===== config.mk =====
export PLATFORM = asap7
export DESIGN_NAME = rename_multi
export DESIGN_NICKNAME = d
export VERILOG_FILES = /design/src/rtl/rename_multi_pkg.sv /design/src/rtl/rename_bypass.sv /design/src/rtl/rename_multi.sv
export SDC_FILE = /design/constraint.sdc
export NUM_CORES = 1
export LEC_CHECK = 0
export BUFFER_PORTS_ARGS = -buffer_cell BUFx2_ASAP7_75t_R
export CAP_MARGIN = 25
export CORE_UTILIZATION = 40
export CORNER = TC
export CTS_BUF_LIST = BUFx4_ASAP7_75t_R BUFx8_ASAP7_75t_R
export DETAILED_ROUTE_END_ITERATION = 10
export PLACE_DENSITY = 0.6
export RECOVER_POWER = 25
export SYNTH_ARGS = -nofsm -noshare
export SYNTH_HDL_FRONTEND = slang
export SYNTH_SLANG_ARGS = --single-unit

===== constraint.sdc =====
# times in ps, capacitances in fF
create_clock -name clk -period 971 [get_ports clk]
set_clock_uncertainty 5 [all_clocks]
set_input_delay 48.55 -clock clk [delete_from_list [all_inputs] [get_ports clk]]
set_output_delay 48.55 -clock clk [all_outputs]
set_load 1 [all_outputs]

===== src/rtl/rename_multi_pkg.sv =====
// Shared types for the multi-issue rename table: register operand encoding,
// map entry layout and active-low enable levels.
`ifndef RobDepth
`define RobDepth 16
`endif

package rename_multi_pkg;

  typedef enum logic {
    TYPE_GPR = 1'b0,
    TYPE_FPR = 1'b1
  } regtype_t;

  typedef struct packed {
    regtype_t   regtype;
    logic [4:0] num;
  } RegFile_t;

  localparam int REN_TAG_W = $clog2(`RobDepth);

  typedef struct packed {
    logic                 busy;
    logic [REN_TAG_W-1:0] tag;
  } RenEntry_t;

  localparam logic Enable_  = 1'b0;
  localparam logic Disable_ = 1'b1;

endpackage


===== src/rtl/rename_bypass.sv =====
// Per-lane source resolution: youngest older lane in the group writing the
// source wins, otherwise the map entry, masked by a same-cycle commit.
module rename_bypass
  import rename_multi_pkg::*;
#(
  parameter int DEC_WIDTH = 2,
  parameter int COM_WIDTH = 2,
  parameter int ROB       = 4,
  parameter int LANE      = 0
) (
  input  RegFile_t             src,
  input  logic                 src_ok,
  input  RenEntry_t            entry,
  input  logic [DEC_WIDTH-1:0] dec_e_,
  input  logic [DEC_WIDTH-1:0] dec_invalid,
  input  RegFile_t             dec_rd     [DEC_WIDTH],
  input  logic [ROB-1:0]       dec_rob_id [DEC_WIDTH],
  input  logic [COM_WIDTH-1:0] commit_e_,
  input  logic [ROB-1:0]       com_rob_id [COM_WIDTH],
  output logic                 busy,
  output logic [ROB-1:0]       rob
);

  logic           grp_hit;
  logic [ROB-1:0] grp_tag;
  logic           com_hit;

  always_comb begin
    grp_hit = 1'b0;
    grp_tag = '0;
    // ascending scan so the youngest matching older lane is the last to write
    for (int j = 0; j < DEC_WIDTH; j++) begin
      if (j < LANE && dec_e_[j] == Enable_ && !dec_invalid[j] && dec_rd[j] == src) begin
        grp_hit = 1'b1;
        grp_tag = dec_rob_id[j];
      end
    end
    com_hit = 1'b0;
    for (int k = 0; k < COM_WIDTH; k++) begin
      if (commit_e_[k] == Enable_ && com_rob_id[k] == ROB'(entry.tag)) com_hit = 1'b1;
    end
  end

  always_comb begin
    busy = 1'b0;
    rob  = '0;
    if (src_ok) begin
      if (grp_hit) begin
        busy = 1'b1;
        rob  = grp_tag;
      end else if (entry.busy && !com_hit) begin
        busy = 1'b1;
        rob  = ROB'(entry.tag);
      end
    end
  end

endmodule


===== src/rtl/rename_multi.sv =====
// Multi-issue register rename table: arch-reg -> ROB-ID map with commit and
// flush clearing. Define RENAME_FPR_EN to add a second bank renaming FPRs.
`ifndef RobDepth
`define RobDepth 16
`endif

module rename_multi
  import rename_multi_pkg::*;
#(
  parameter int ROB_DEPTH = `RobDepth,
  parameter int ROB       = $clog2(ROB_DEPTH),
  parameter int DEC_WIDTH = 2,
  parameter int COM_WIDTH = 2
) (
  input  logic                 clk,
  input  logic                 reset,
  input  logic [DEC_WIDTH-1:0] dec_e_,
  input  logic [DEC_WIDTH-1:0] dec_invalid,
  input  RegFile_t             dec_rd       [DEC_WIDTH],
  input  RegFile_t             dec_rs1      [DEC_WIDTH],
  input  RegFile_t             dec_rs2      [DEC_WIDTH],
  input  logic [ROB-1:0]       dec_rob_id   [DEC_WIDTH],
  input  logic [COM_WIDTH-1:0] commit_e_,
  input  logic [ROB-1:0]       com_rob_id   [COM_WIDTH],
  input  logic                 flush,
  output logic [DEC_WIDTH-1:0] ren_e_,
  output logic [DEC_WIDTH-1:0] ren_rs1_busy,
  output logic [DEC_WIDTH-1:0] ren_rs2_busy,
  output logic [ROB-1:0]       ren_rs1_rob  [DEC_WIDTH],
  output logic [ROB-1:0]       ren_rs2_rob  [DEC_WIDTH],
  output RegFile_t             ren_rd       [DEC_WIDTH],
  output logic [ROB-1:0]       ren_rob_id   [DEC_WIDTH]
);

`ifdef RENAME_FPR_EN
  localparam int MAP_ENTRIES = 64;
`else
  localparam int MAP_ENTRIES = 32;
`endif
  localparam int IDX_W = $clog2(MAP_ENTRIES);

  function automatic logic [IDX_W-1:0] map_idx(input RegFile_t r);
`ifdef RENAME_FPR_EN
    return {r.regtype == TYPE_FPR, r.num};
`else
    return r.num;
`endif
  endfunction

  function automatic logic renamable(input RegFile_t r);
`ifdef RENAME_FPR_EN
    return (r.regtype == TYPE_FPR) || (r.num != 5'd0);
`else
    return (r.regtype == TYPE_GPR) && (r.num != 5'd0);
`endif
  endfunction

  RenEntry_t            map_q [MAP_ENTRIES];
  RenEntry_t            map_d [MAP_ENTRIES];
  logic [DEC_WIDTH-1:0] alloc;
  logic [DEC_WIDTH-1:0] rs1_busy, rs2_busy;
  logic [ROB-1:0]       rs1_rob [DEC_WIDTH];
  logic [ROB-1:0]       rs2_rob [DEC_WIDTH];

  always_comb begin
    for (int i = 0; i < DEC_WIDTH; i++)
      alloc[i] = (dec_e_[i] == Enable_) && !dec_invalid[i] && renamable(dec_rd[i]);
  end

  // commits clear first so a same-cycle allocate to the same register wins
  always_comb begin
    map_d = map_q;
    for (int e = 0; e < MAP_ENTRIES; e++) begin
      for (int k = 0; k < COM_WIDTH; k++) begin
        if (commit_e_[k] == Enable_ && map_q[e].busy && ROB'(map_q[e].tag) == com_rob_id[k])
          map_d[e].busy = 1'b0;
      end
    end
    for (int i = 0; i < DEC_WIDTH; i++) begin
      if (alloc[i]) map_d[map_idx(dec_rd[i])] = '{busy: 1'b1, tag: REN_TAG_W'(dec_rob_id[i])};
    end
  end

  always_ff @(posedge clk) begin
    if (reset || flush) begin
      for (int e = 0; e < MAP_ENTRIES; e++) map_q[e] <= '0;
    end else begin
      map_q <= map_d;
    end
  end

  for (genvar g = 0; g < DEC_WIDTH; g++) begin : g_lane
    rename_bypass #(
      .DEC_WIDTH(DEC_WIDTH), .COM_WIDTH(COM_WIDTH), .ROB(ROB), .LANE(g)
    ) u_rs1 (
      .src(dec_rs1[g]), .src_ok(renamable(dec_rs1[g])), .entry(map_q[map_idx(dec_rs1[g])]),
      .dec_e_(dec_e_), .dec_invalid(dec_invalid), .dec_rd(dec_rd), .dec_rob_id(dec_rob_id),
      .commit_e_(commit_e_), .com_rob_id(com_rob_id),
      .busy(rs1_busy[g]), .rob(rs1_rob[g])
    );
    rename_bypass #(
      .DEC_WIDTH(DEC_WIDTH), .COM_WIDTH(COM_WIDTH), .ROB(ROB), .LANE(g)
    ) u_rs2 (
      .src(dec_rs2[g]), .src_ok(renamable(dec_rs2[g])), .entry(map_q[map_idx(dec_rs2[g])]),
      .dec_e_(dec_e_), .dec_invalid(dec_invalid), .dec_rd(dec_rd), .dec_rob_id(dec_rob_id),
      .commit_e_(commit_e_), .com_rob_id(com_rob_id),
      .busy(rs2_busy[g]), .rob(rs2_rob[g])
    );
  end

  always_ff @(posedge clk) begin
    if (reset) begin
      ren_e_       <= {DEC_WIDTH{Disable_}};
      ren_rs1_busy <= '0;
      ren_rs2_busy <= '0;
      for (int i = 0; i < DEC_WIDTH; i++) begin
        ren_rs1_rob[i] <= '0;
        ren_rs2_rob[i] <= '0;
        ren_rd[i]      <= '0;
        ren_rob_id[i]  <= '0;
      end
    end else begin
      ren_e_       <= flush ? {DEC_WIDTH{Disable_}} : dec_e_;
      ren_rs1_busy <= flush ? '0 : rs1_busy;
      ren_rs2_busy <= flush ? '0 : rs2_busy;
      for (int i = 0; i < DEC_WIDTH; i++) begin
        ren_rs1_rob[i] <= flush ? '0 : rs1_rob[i];
        ren_rs2_rob[i] <= flush ? '0 : rs2_rob[i];
        ren_rd[i]      <= dec_rd[i];
        ren_rob_id[i]  <= dec_rob_id[i];
      end
    end
  end

endmodule


==> metrics.txt, run 1 <==
synthesized instance count 2708; M4 wire len around 1.4 mm; routed length on M2 between 3 and 4 mm; first-pass GRT wire length approximately 15 mm; setup TNS 0 ps; Synth async-reset ratio 0; clk root buf BUFx8; die area between 800 and 900 µm²; slowest CP cell INVx1; worst path required time 1041 ps; Yosys Warn Count 1; hold endpoint ren_rd[9]; Slew Limit Fails approximately 150; FMAX 1890 MHz; status finished, violations left; IO Pins about 100; fin crit share 0.544; drt drc 0; largest area contributor in the netlist DFFHQNx1; Synth area leaders DFFHQNx1 (19%), OA211x2 (17%), NAND2x1 (13%); M3 Routed Length about 5.2 mm; Final GP Congestion slightly below 0.7; CP Max Fanout between 40 and 50; Clock H-tree levels 4; Synth Area per Inst about 0.11 µm²; cell family with most CP delay buffers and inverters; drt wl/cell about 3.8 µm; synth-to-layout area growth 0.430%; GRT Residual Overflow 0; height of the chip 29.6 µm; min-delay worst type primary input to flop; Tightest Pin Transition about 530 ps; Total GRT Usage 0.143; vias in the first global route 21936; # hold bufs at CTS 11; Worst-Skew Late Latency 81 ps; critical path's largest stage delay 116 ps; CTS Buf Count 17; WS Path Type primary input to flop; worst r2r dst ren_rs1_rob[2]; cell count of the worst reg-to-reg path 10; final hold viol count 0; worst path buffer plus inverter count 2; RSZ-0062 raised after global routing no; ant diodes 0; design area slightly above 300 µm²; Worst slew margin -0.652; number of library cell types mapped by synthesis about 40; Critical Path Sink Type flop; Pleak 265 nW; most common flop cell mapped by yosys DFFHQNx1; # resized after CTS 0; Nets 2623; Power Dens Cells approximately 2000 nW/µm²; flop-to-flop setup slack roughly 520 ps; Worst Setup Start Kind primary input; First DRT Iteration DRCs approximately 820; detailed-route via count 26556; first drt pass iteration count 4; Reg-to-Reg Start map_q[68]; CTS max path bufs 2; Core Region 751 µm²; largest net degree at the start of global routing around 150; Net Count, Synth around 2800; DPL Wire Length ~7.2 mm; maximum VDD drop around 1100 µV; fillers 3810; Row Count approximately 100; Mapped Area roughly 310 µm²; final WL 10.7 mm; Post-CTS Setup Inserts 0; PortBufs between 100 and 150; HP Start dec_rd[9]; starting density of the core 0.406; CP cell instances BUFx2 -> INVx1 -> OA211x2 -> OR3x1 -> OA21x2 -> OAI21x1 -> AO21x1 -> XNOR2x2 -> OR5x1 -> AND3x1 -> AND2x2; top cell type's share of synthesized area 0.189; hold depth 2; clock slew at reported path FFs roughly 26 ps; Chip Width around 30 µm; failing checks capacitance limit, slew limit; Yosys reg bits just under 200; fin crit period 528 ps; sequential area share after synthesis 0.189; final setup violation count 0; share of cells above drive strength 1 0.402; CTS tree built; clock sinks about 200; Arr. time, crit path about 600 ps; Max-cap violations 1; Avg Vias per Cell 9.39; DP Area 299 µm²; DRT antenna net count 0
-- synth_stat cells, types with 4 or more instances --
cell,instances
AND2x2,79
AND3x1,94
AND4x1,8
AND5x1,11
AO21x1,164
AO221x1,13
AO222x2,5
AO32x1,11
AOI21x1,5
AOI22x1,12
BUFx2,265
BUFx3,29
BUFx6f,4
DFFHQNx1,198
INVx1,202
NAND2x1,466
NAND3x1,4
NOR2x1,114
OA211x2,435
OA21x2,41
OAI21x1,6
OAI22x1,5
OR2x2,18
OR3x1,141
OR4x1,31
OR5x1,53
XNOR2x2,221
XOR2x2,50
-- kinds of logic after synthesis --
family | Yosys count | synth area share
and+or+nand+nor | 1020 | 0.302
AOI/OAI and AO/OA | 710 | 0.260
buffers and inverters | 509 | 0.106
xor gates and xnor gates | 271 | 0.142
DFF | 198 | 0.189
-- worst max-delay path by stage --
stage,from,to,cells after the start
after floorplan,dec_rs2[6],ren_rs2_rob[7],12
after global placement,dec_rs1[7],ren_rs1_rob[7],11
after detailed placement,dec_rs1[1],ren_rs1_rob[1],11
after CTS,dec_rs1[1],ren_rs1_rob[2],11
after global routing,dec_rs1[7],ren_rs1_rob[7],11
final,dec_rs1[7],ren_rs1_rob[7],11
-- state kept, by name (all words and copies together), names as in the netlist --
signal and cells:
ren_rob_id 8, ren_e_ 2, ren_rs2_rob 8, ren_rd 12, ren_rs2_busy 2, ren_rs1_rob 8, map_q 156, ren_rs1_busy 2
-- metrics by stage --
step           utilization  cells  hold WS [ps]  setup WS (ps)  power, W
3_3_place_gp         0.398   2783          61.4            394  0.000433
4_1_cts              0.408   2826         0.612            461  0.000612
3_5_place_dp         0.398   2783          61.8            386  0.000434
6_report             0.408   2828          11.5            443  0.000616
2_1_floorplan            -   2708          50.6            569  0.000406
5_1_grt              0.408   2828          4.61            440  0.000628
-- cell usage in the layout, fill, tap and decap left out, types with 41 or more instances in the layout --
cell	count
XOR2x2	50
OA21x2	41
OR5x1	53
NOR2x1	114
AO21x1	164
DFFHQNx1	198
BUFx2	116
NAND2x1	466
INVx1	202
AND2x2	79
XNOR2x2	221
OR3x1	141
AND3x1	94
OA211x2	435
-- where the power goes --
group,total (W),switching (W),internal (W)
registers,0.000244,0.00000198,0.000242
logic,0.000185,0.0000999,0.0000846
clock network,0.000187,0.000114,0.0000732
-- metal layers --
layer	vias to the layer above	global-route usage	share of wire
M7	-	0	0.000093
M6	2	0	0.00093
M5	12	0.0299	0.030
M4	260	0.0452	0.13
M3	2459	0.294	0.48
M2	14729	0.324	0.35
M1	9094	-	-
-- cell type report --
class	instances	area, µm²	share of cell area
Clock inverter	15	3.83	0.0125
Multi-Input combinational cell	2001	215	0.701
Tap cell	253	7.38	0.0241
Clock buffer	17	2.97	0.00971
Timing Repair Buffer	138	10.4	0.0341
Inverter	206	9.08	0.0297
Sequential cell	198	57.7	0.188
Note: power is estimated with default switching activity, not from simulation.
==> run 2: changes to the inputs <==
- ABC_AREA: default -> 1
- PLACE_DENSITY: 0.6 -> 0.62
- clock period: 971 -> 470 ps (I/O delays scaled with it)
==> run 2 against run 1 <==
Net effect:
- the flow now finishes without violations
- clock-buffer cell count did not move
- sequential share of layout area fell by 2.4 points
- worst hold slack lost 6.0 ps
- worst setup slack worse by 380 ps
- final area up 15%
- register-to-register slack lost 450 ps
- first-iteration DRC count is 13% lower
- clock power rose by 110%
- largest power group unchanged
- highest routed layer unchanged
==> metrics.txt, run 2 <==
worst path buffer plus inverter count 2 (unchanged); Reg-to-Reg Start map_q[130]; cell family with most CP delay simple AND/OR/NAND/NOR gates; vias in the first global route 24552 (+12%); sequential share of power 0.393 (-0.004); DRT antenna net count 0 (unchanged); hold depth 4 (+2); clock slew at reported path FFs 28 ps (+2 ps); starting density of the core 0.402 (-0.00425); drt wl/cell 3.81 µm (+0.54%); Row Count 107 (+5.9%); worst r2r dst ren_rs1_rob[3]; GRT Residual Overflow 0 (unchanged); fin crit share 0.858; synthesized instance count 3018 (+11%); Tightest Pin Transition 249 ps (-280 ps); FMAX roughly 2500 MHz; sw frac 0.382 (+0.0319); most common flop cell mapped by yosys DFFHQNx1; Clock H-tree levels 4 (unchanged); Power Dens Cells 3640 nW/µm² (+81%); setup TNS 0 ps (unchanged); min-delay worst type primary input to flop; top post-synthesis cells by count INVx1 (331), NOR2x1 (294), AO21x1 (264), NAND2x1 (255), AOI21x1 (242); CP most frequent cell NAND2x1; largest net degree at the start of global routing 70 (-52%); Slew Limit Fails 0 (-100%); cell count of the worst reg-to-reg path 13 (+3); Yosys reg bits 198 (unchanged); status complete, no violations; first-pass GRT wire length 17.2 mm (+17%); fin crit period 403 ps; RSZ-0062 raised after global routing no; Synth async-reset ratio 0 (unchanged); Synth Area per Inst 0.111 µm² (-1.1%); slowest CP cell NOR2x2; ant diodes 0 (unchanged); Yosys Warn Count 1 (unchanged); clock sinks 198 (unchanged); Worst-Skew Late Latency 79 ps (-2 ps); Pleak 302 nW (+14%); Clock power frac 0.310 (+0.006); Critical Path Sink Type flop; IO Pins 103 (unchanged); Net Sw Power 0.000488 W (+130%); HP Start dec_rs1[5]; drt drc 0 (unchanged); share of cells above drive strength 1 0.261 (-0.141); hold endpoint ren_rs1_rob[2]; Core Region 836 µm² (+11%); Synth area leaders DFFHQNx1 (17%), AOI21x1 (8.4%), NOR2x1 (7.7%); Worst slew margin 0.223 (+0.875); first drt pass iteration count 4 (unchanged); PortBufs 102 (unchanged); WS Path Type primary input to flop; Gate power share 0.296 (-0.004); register area 57.7 µm² (unchanged); Max-cap violations 0 (-1); final hold viol count 0 (unchanged); CP cell instances BUFx2 -> BUFx10 -> NOR2x2 -> NAND2x1 -> NAND2x1 -> OAI21x1 -> NOR2x1 -> OAI21x1 -> NAND2x1 -> XOR2x1 -> NAND3x2 -> AOI21x1 -> NOR3x1; library cell with the highest instance count after synthesis INVx1; largest area contributor in the netlist DFFHQNx1; Total GRT Usage 0.153 (+0.0103); cell internal pwr 0.000788 W (+97%); number of library cell types mapped by synthesis 47 (+15%); most frequent cells in the layout INVx1 (329), NOR2x1 (294), AO21x1 (264), NAND2x1 (255), AOI21x1 (242); Hold Slack 5.46 ps (-6.02 ps); critical path's largest stage delay 82 ps (-33 ps); final setup violation count 0 (unchanged); final WL 12.7 mm (+18%); synth-to-layout area growth 4.40%; Net Count, Synth 3079 (+11%); area occupied by multi-input gates 242 µm² (+13%); Worst Setup Start Kind primary input; Top reg by flops map_q; maximum VDD drop 3210 µV (+200%); CTS Buf Count 17 (unchanged); Avg Vias per Cell 9.06 (-3.6%); Chip Width 31.0 µm (+4.6%); Nets 3101 (+18%); Final GP Congestion 0.685 (+1.3%); CTS tree built; die area 960 µm² (+9.5%); flop-to-flop setup slack 74 ps (-449 ps); clk root buf BUFx8; top cell type's share of synthesized area 0.172 (-0.0175); most common cell after layout, fill and taps aside INVx1; CTS max path bufs 2 (unchanged); First DRT Iteration DRCs 712 (-13%); Arr. time, crit path 456 ps (-142 ps); worst path required time 523 ps (-518 ps); CP Max Fanout 39 (-11%); # resized after CTS 0 (unchanged); sequential area share after synthesis 0.172 (-0.0175); height of the chip 31.0 µm (+4.6%); largest registers map_q: 156 flops, ren_rd: 12 flops; DPL Wire Length 9.21 mm (+28%); fillers 4462 (+17%); Largest register FFs 156 (unchanged); detailed-route via count 30075 (+13%); Mapped Area 336 µm² (+10%)
-- run 2: per-layer routing --
metal | track usage | share of wire | wire [µm] | vias up
M4 | 0.0633 | 0.16 | 2020 | 346
M2 | 0.350 | 0.35 | 4380 | 16386
M1 | - | - | - | 10307
M5 | 0.0392 | 0.036 | 457 | 21
M3 | 0.295 | 0.46 | 5770 | 3009
M7 | 0.000866 | 0.00047 | 6 | -
M6 | 0 | 0.00095 | 12 | 6
-- run 2: through the flow --
step	cell area [µm²]	power, W	setup WS [ps]	cells	utilization
after floorplan	336	0.000818	133	3018	-
after global placement	340	0.000886	52.1	3237	0.406
after detailed placement	340	0.000886	46.6	3237	0.406
after CTS	351	0.00127	84.7	3321	0.420
after global routing	351	0.00130	68.4	3321	0.420
final	351	0.00128	66.9	3321	0.420
-- run 2: cells by family after synthesis --
group	after synthesis	share of synthesized area
buf+inv	584	0.107
simple gates	972	0.273
xor+xnor	165	0.0788
compound gates	1099	0.369
flops	198	0.172
-- run 2: final cells by class --
| type | count | area share |
|---|---|---|
| clock buffer | 17 | 0.00848 |
| clock inverter | 15 | 0.0123 |
| inverter | 348 | 0.0450 |
| multi-input combinational | 2236 | 0.691 |
| sequential | 198 | 0.165 |
| tap | 268 | 0.0223 |
| timing repair buffer | 239 | 0.0568 |
-- run 2: worst min-delay path, stage by stage --
cell     delay (ps)
BUFx2            13
BUFx2            20
OR3x1            33
AOI21x1          13
-- run 2: repair_timing --
item,4_1_cts,5_1_grt
hold endpoints to repair,33,0
endpoints found under the setup margin,0,0
hold buffers,52,0
setup buffers,0,0
-- run 2: power groups by stage --
| stage | clock network [W] | logic [W] | registers (W) |
|---|---|---|---|
| after floorplan | 0 | 0.000296 | 0.000522 |
| after global placement | 0 | 0.000363 | 0.000523 |
| after detailed placement | 0 | 0.000363 | 0.000523 |
| after CTS | 0.000399 | 0.000371 | 0.000502 |
| after global routing | 0.000414 | 0.000385 | 0.000502 |
| final | 0.000396 | 0.000378 | 0.000502 |
-- run 2: worst max-delay path by stage --
stage	endpoint	startpoint	depth (start not counted)
finish	ren_rs1_rob[3]	dec_rs1[1]	13
global route	ren_rs1_busy[1]	map_q[130]	13
CTS	ren_rs1_busy[1]	map_q[130]	13
detailed placement	ren_rs1_busy[0]	dec_rs1[6]	13
global placement	ren_rs1_busy[0]	dec_rs1[6]	13
floorplan	ren_rs1_rob[0]	map_q[130]	13
==> run 3: changes to the inputs <==
- MAX_ROUTING_LAYER: default -> M5
- SYNTH_HIERARCHICAL: default -> 1
- SYNTH_MINIMUM_KEEP_SIZE: default -> 0
==> run 3 against run 2 <==
Net effect:
- the flow now finishes with violations (slew limit)
- first-iteration DRC count fell by 35%
- sequential power barely moved
- global-route usage rose by 2.5 points
- via count fell by 6.2%
- worst setup slack got worse by 2.1 ps
- non-clock buffer count rose by 6
- final area rose by 7.2%
==> metrics.txt, run 3 <==
status finished, violations left; failing checks slew limit; Worst-Skew Late Latency 83 ps (+4 ps); first drt pass iteration count 4 (unchanged); Arr. time, crit path 470 ps (+14 ps); setup TNS 0 ps (unchanged); Row Count 111 (+3.7%); sequential area share after synthesis 0.159 (-0.0124); WS Path Type flop to flop; ant diodes 0 (unchanged); Worst Setup Start Kind flop; Mapped Area 362 µm² (+7.8%); final hold viol count 0 (unchanged); first-pass GRT wire length 16.6 mm (-3.7%); vias in the first global route 23525 (-4.2%); sequential share of power 0.388 (-0.005); Finished Layout Cells 3355 (+1.0%); share of cells above drive strength 1 0.289 (+0.0279); Nets 3125 (+0.77%); CP Max Fanout 5 (-87%); Clock H-tree levels 4 (unchanged); gr busiest metal M2; most common cell after layout, fill and taps aside NOR2x1; starting density of the core 0.403 (+0.000748); clk root buf BUFx8; largest area contributor in the netlist DFFHQNx1; top cell type's share of synthesized area 0.159 (-0.0124); worst path required time 535 ps (+12 ps); CTS Buf Count 17 (unchanged); HP Start dec_rd[0]; drt wl/cell 3.55 µm (-6.8%); Net Sw Power 0.000492 W (+0.81%); synth-to-layout area growth 3.82%; CTS max path bufs 2 (unchanged); # resized after CTS 0 (unchanged); RSZ-0062 raised after global routing no; Largest register FFs 156 (unchanged); Synth area leaders DFFHQNx1 (16%), AOI21x1 (10%), OAI21x1 (8.3%); Critical Path Sink Type flop; clock sinks 198 (unchanged); Gate power share 0.332 (+0.036); Net Count, Synth 3145 (+2.1%); Worst slew margin -0.291 (-0.514); most common flop cell mapped by yosys DFFHQNx1; Final WS setup 64.8 ps (-2.11 ps); min-delay worst type primary input to flop; pre-CTS WS 16.7 ps (-30.0 ps); maximum VDD drop 1890 µV (-41%); height of the chip 32.1 µm (+3.6%); detailed-route via count 28218 (-6.2%); drt drc 0 (unchanged); Critical Path Source map_q[1]; largest registers map_q: 156 flops, ren_rd: 12 flops; number of library cell types mapped by synthesis 40 (-15%); IO Pins 103 (unchanged); Synth Area per Inst 0.117 µm² (+5.5%); Reg-to-Reg Start map_q[1]; Power Dens Cells 3450 nW/µm² (-5.1%); most frequent cells in the layout NOR2x1 (327), AOI21x1 (321), NAND2x1 (281), OAI21x1 (258), INVx1 (252); GRT Residual Overflow 0 (unchanged); top post-synthesis cells by count NOR2x1 (327), AOI21x1 (321), NAND2x1 (281), BUFx2 (262), OAI21x1 (258); cell count after placement 3288 (+1.6%); Max-cap violations 0 (unchanged); Top reg by flops map_q; die area 1030 µm² (+7.3%); library cell with the highest instance count after synthesis NOR2x1; Core Region 900 µm² (+7.6%); fillers 4699 (+5.3%); final setup violation count 0 (unchanged); final WL 11.9 mm (-5.8%); Final GP Congestion 0.785 (+15%); Clock power frac 0.280 (-0.030); GRT M2 Usage 0.333 (-0.0168); Yosys reg bits 198 (unchanged); clock slew at reported path FFs 22 ps (-6 ps); PortBufs 102 (unchanged); fin crit period 405 ps (+2.11 ps); CTS tree built; Slew Limit Fails 56 (+56); cell internal pwr 0.000806 W (+2.3%); Pleak 308 nW (+2.0%); DRT antenna net count 0 (unchanged); FMAX 2470 MHz (-0.52%); register area 57.7 µm² (unchanged); sw frac 0.379 (-0.00354); DPL Wire Length 9.13 mm (-0.88%); fin crit share 0.862 (+0.00449); Total GRT Usage 0.178 (+0.0248); largest net degree at the start of global routing 59 (-16%); First DRT Iteration DRCs 466 (-35%); Tightest Pin Transition 413 ps (+165 ps); Chip Width 32.1 µm (+3.6%); Yosys Warn Count 36 (+35); synthesized instance count 3084 (+2.2%); M4 Use GR 0.0584 (-0.00485); area occupied by multi-input gates 271 µm² (+12%); GRT M3 Usage 0.254 (-0.0414); Synth async-reset ratio 0 (unchanged); Avg Vias per Cell 8.41 (-7.1%)
[run 3: changes by cell type in the layout (fill, tap and decap cells not counted), sizes merged, moves of 46 or more]
| cell | change |
|---|---|
| XNOR2 | +54 |
| OAI21 | +82 |
| AO22 | -60 |
| AND3 | -48 |
| INV | -75 |
| AND2 | +64 |
| AOI211 | +61 |
| OR3 | -109 |
| AOI21 | +79 |
| OAI22 | +46 |
| NAND3 | +100 |
| AO21 | -152 |
[run 3: layer usage]
metal,wire length [µm],part of all wire
M3,5350,0.45
M4,1610,0.13
M7,0,0
M6,0,0
M5,255,0.021
M2,4700,0.39
[run 3: timing repair]
item	in CTS	in global routing
hold endpoints to repair	35	5
hold buffers	31	4
setup buffers	0	0
[run 3: kinds of logic after synthesis]
kind of cell	share of synthesized area
and+or+nand+nor	0.309
AOI/OAI and AO/OA	0.340
buffers and inverters	0.0924
xor gates and xnor gates	0.0987
DFF	0.159
[run 3: worst paths after layout]
| kind | end | slack (ps) | cells past startpoint |
|---|---|---|---|
| worst min-delay path | ren_rd[0] | 6 | 5 |
| worst max-delay path | ren_rs1_rob[1] | 65 | 13 |
| worst min register to register | map_q[24] | 73 | 3 |
| worst max register to register | ren_rs1_rob[1] | 65 | 13 |
[run 3: layout make-up]
type	instances	area share
clock buffer	19	0.00845
clock inverter	13	0.00647
inverter	269	0.0321
multi-input combinational	2333	0.721
sequential	198	0.154
tap	278	0.0216
timing repair buffer	245	0.0574
[run 3: power groups by stage]
stage	logic (W)	clock network (W)	registers, W
after global routing	0.000443	0.000383	0.000503
after CTS	0.000426	0.000367	0.000504
after global placement	0.000420	0	0.000524
after floorplan	0.000344	0	0.000522
after detailed placement	0.000421	0	0.000524
final	0.000431	0.000364	0.000503
[run 3: through the flow]
stage          area, µm²  utilization  total power [W]  hold slack [ps]
6_report             376        0.418          0.00130             5.86
5_1_grt              376        0.418          0.00133            0.717
4_1_cts              376        0.418          0.00130            0.225
3_5_place_dp         368        0.409         0.000945             50.9
3_3_place_gp         368        0.409         0.000945             50.5
2_1_floorplan        362            -         0.000866             20.8
[run 3: critical path: stages, from the launching register on]
cell and delay (ps):
DFFHQNx1 76, INVx1 47, OA21x2 36, OA21x2 23, OAI21x1 10, NOR2x1 19
NOR2x1 14, NOR2x1 23, XOR2x2 33, NOR2x1 13, NAND3x1 14, AOI21x1 36
NOR3x1 24, AND2x2 25
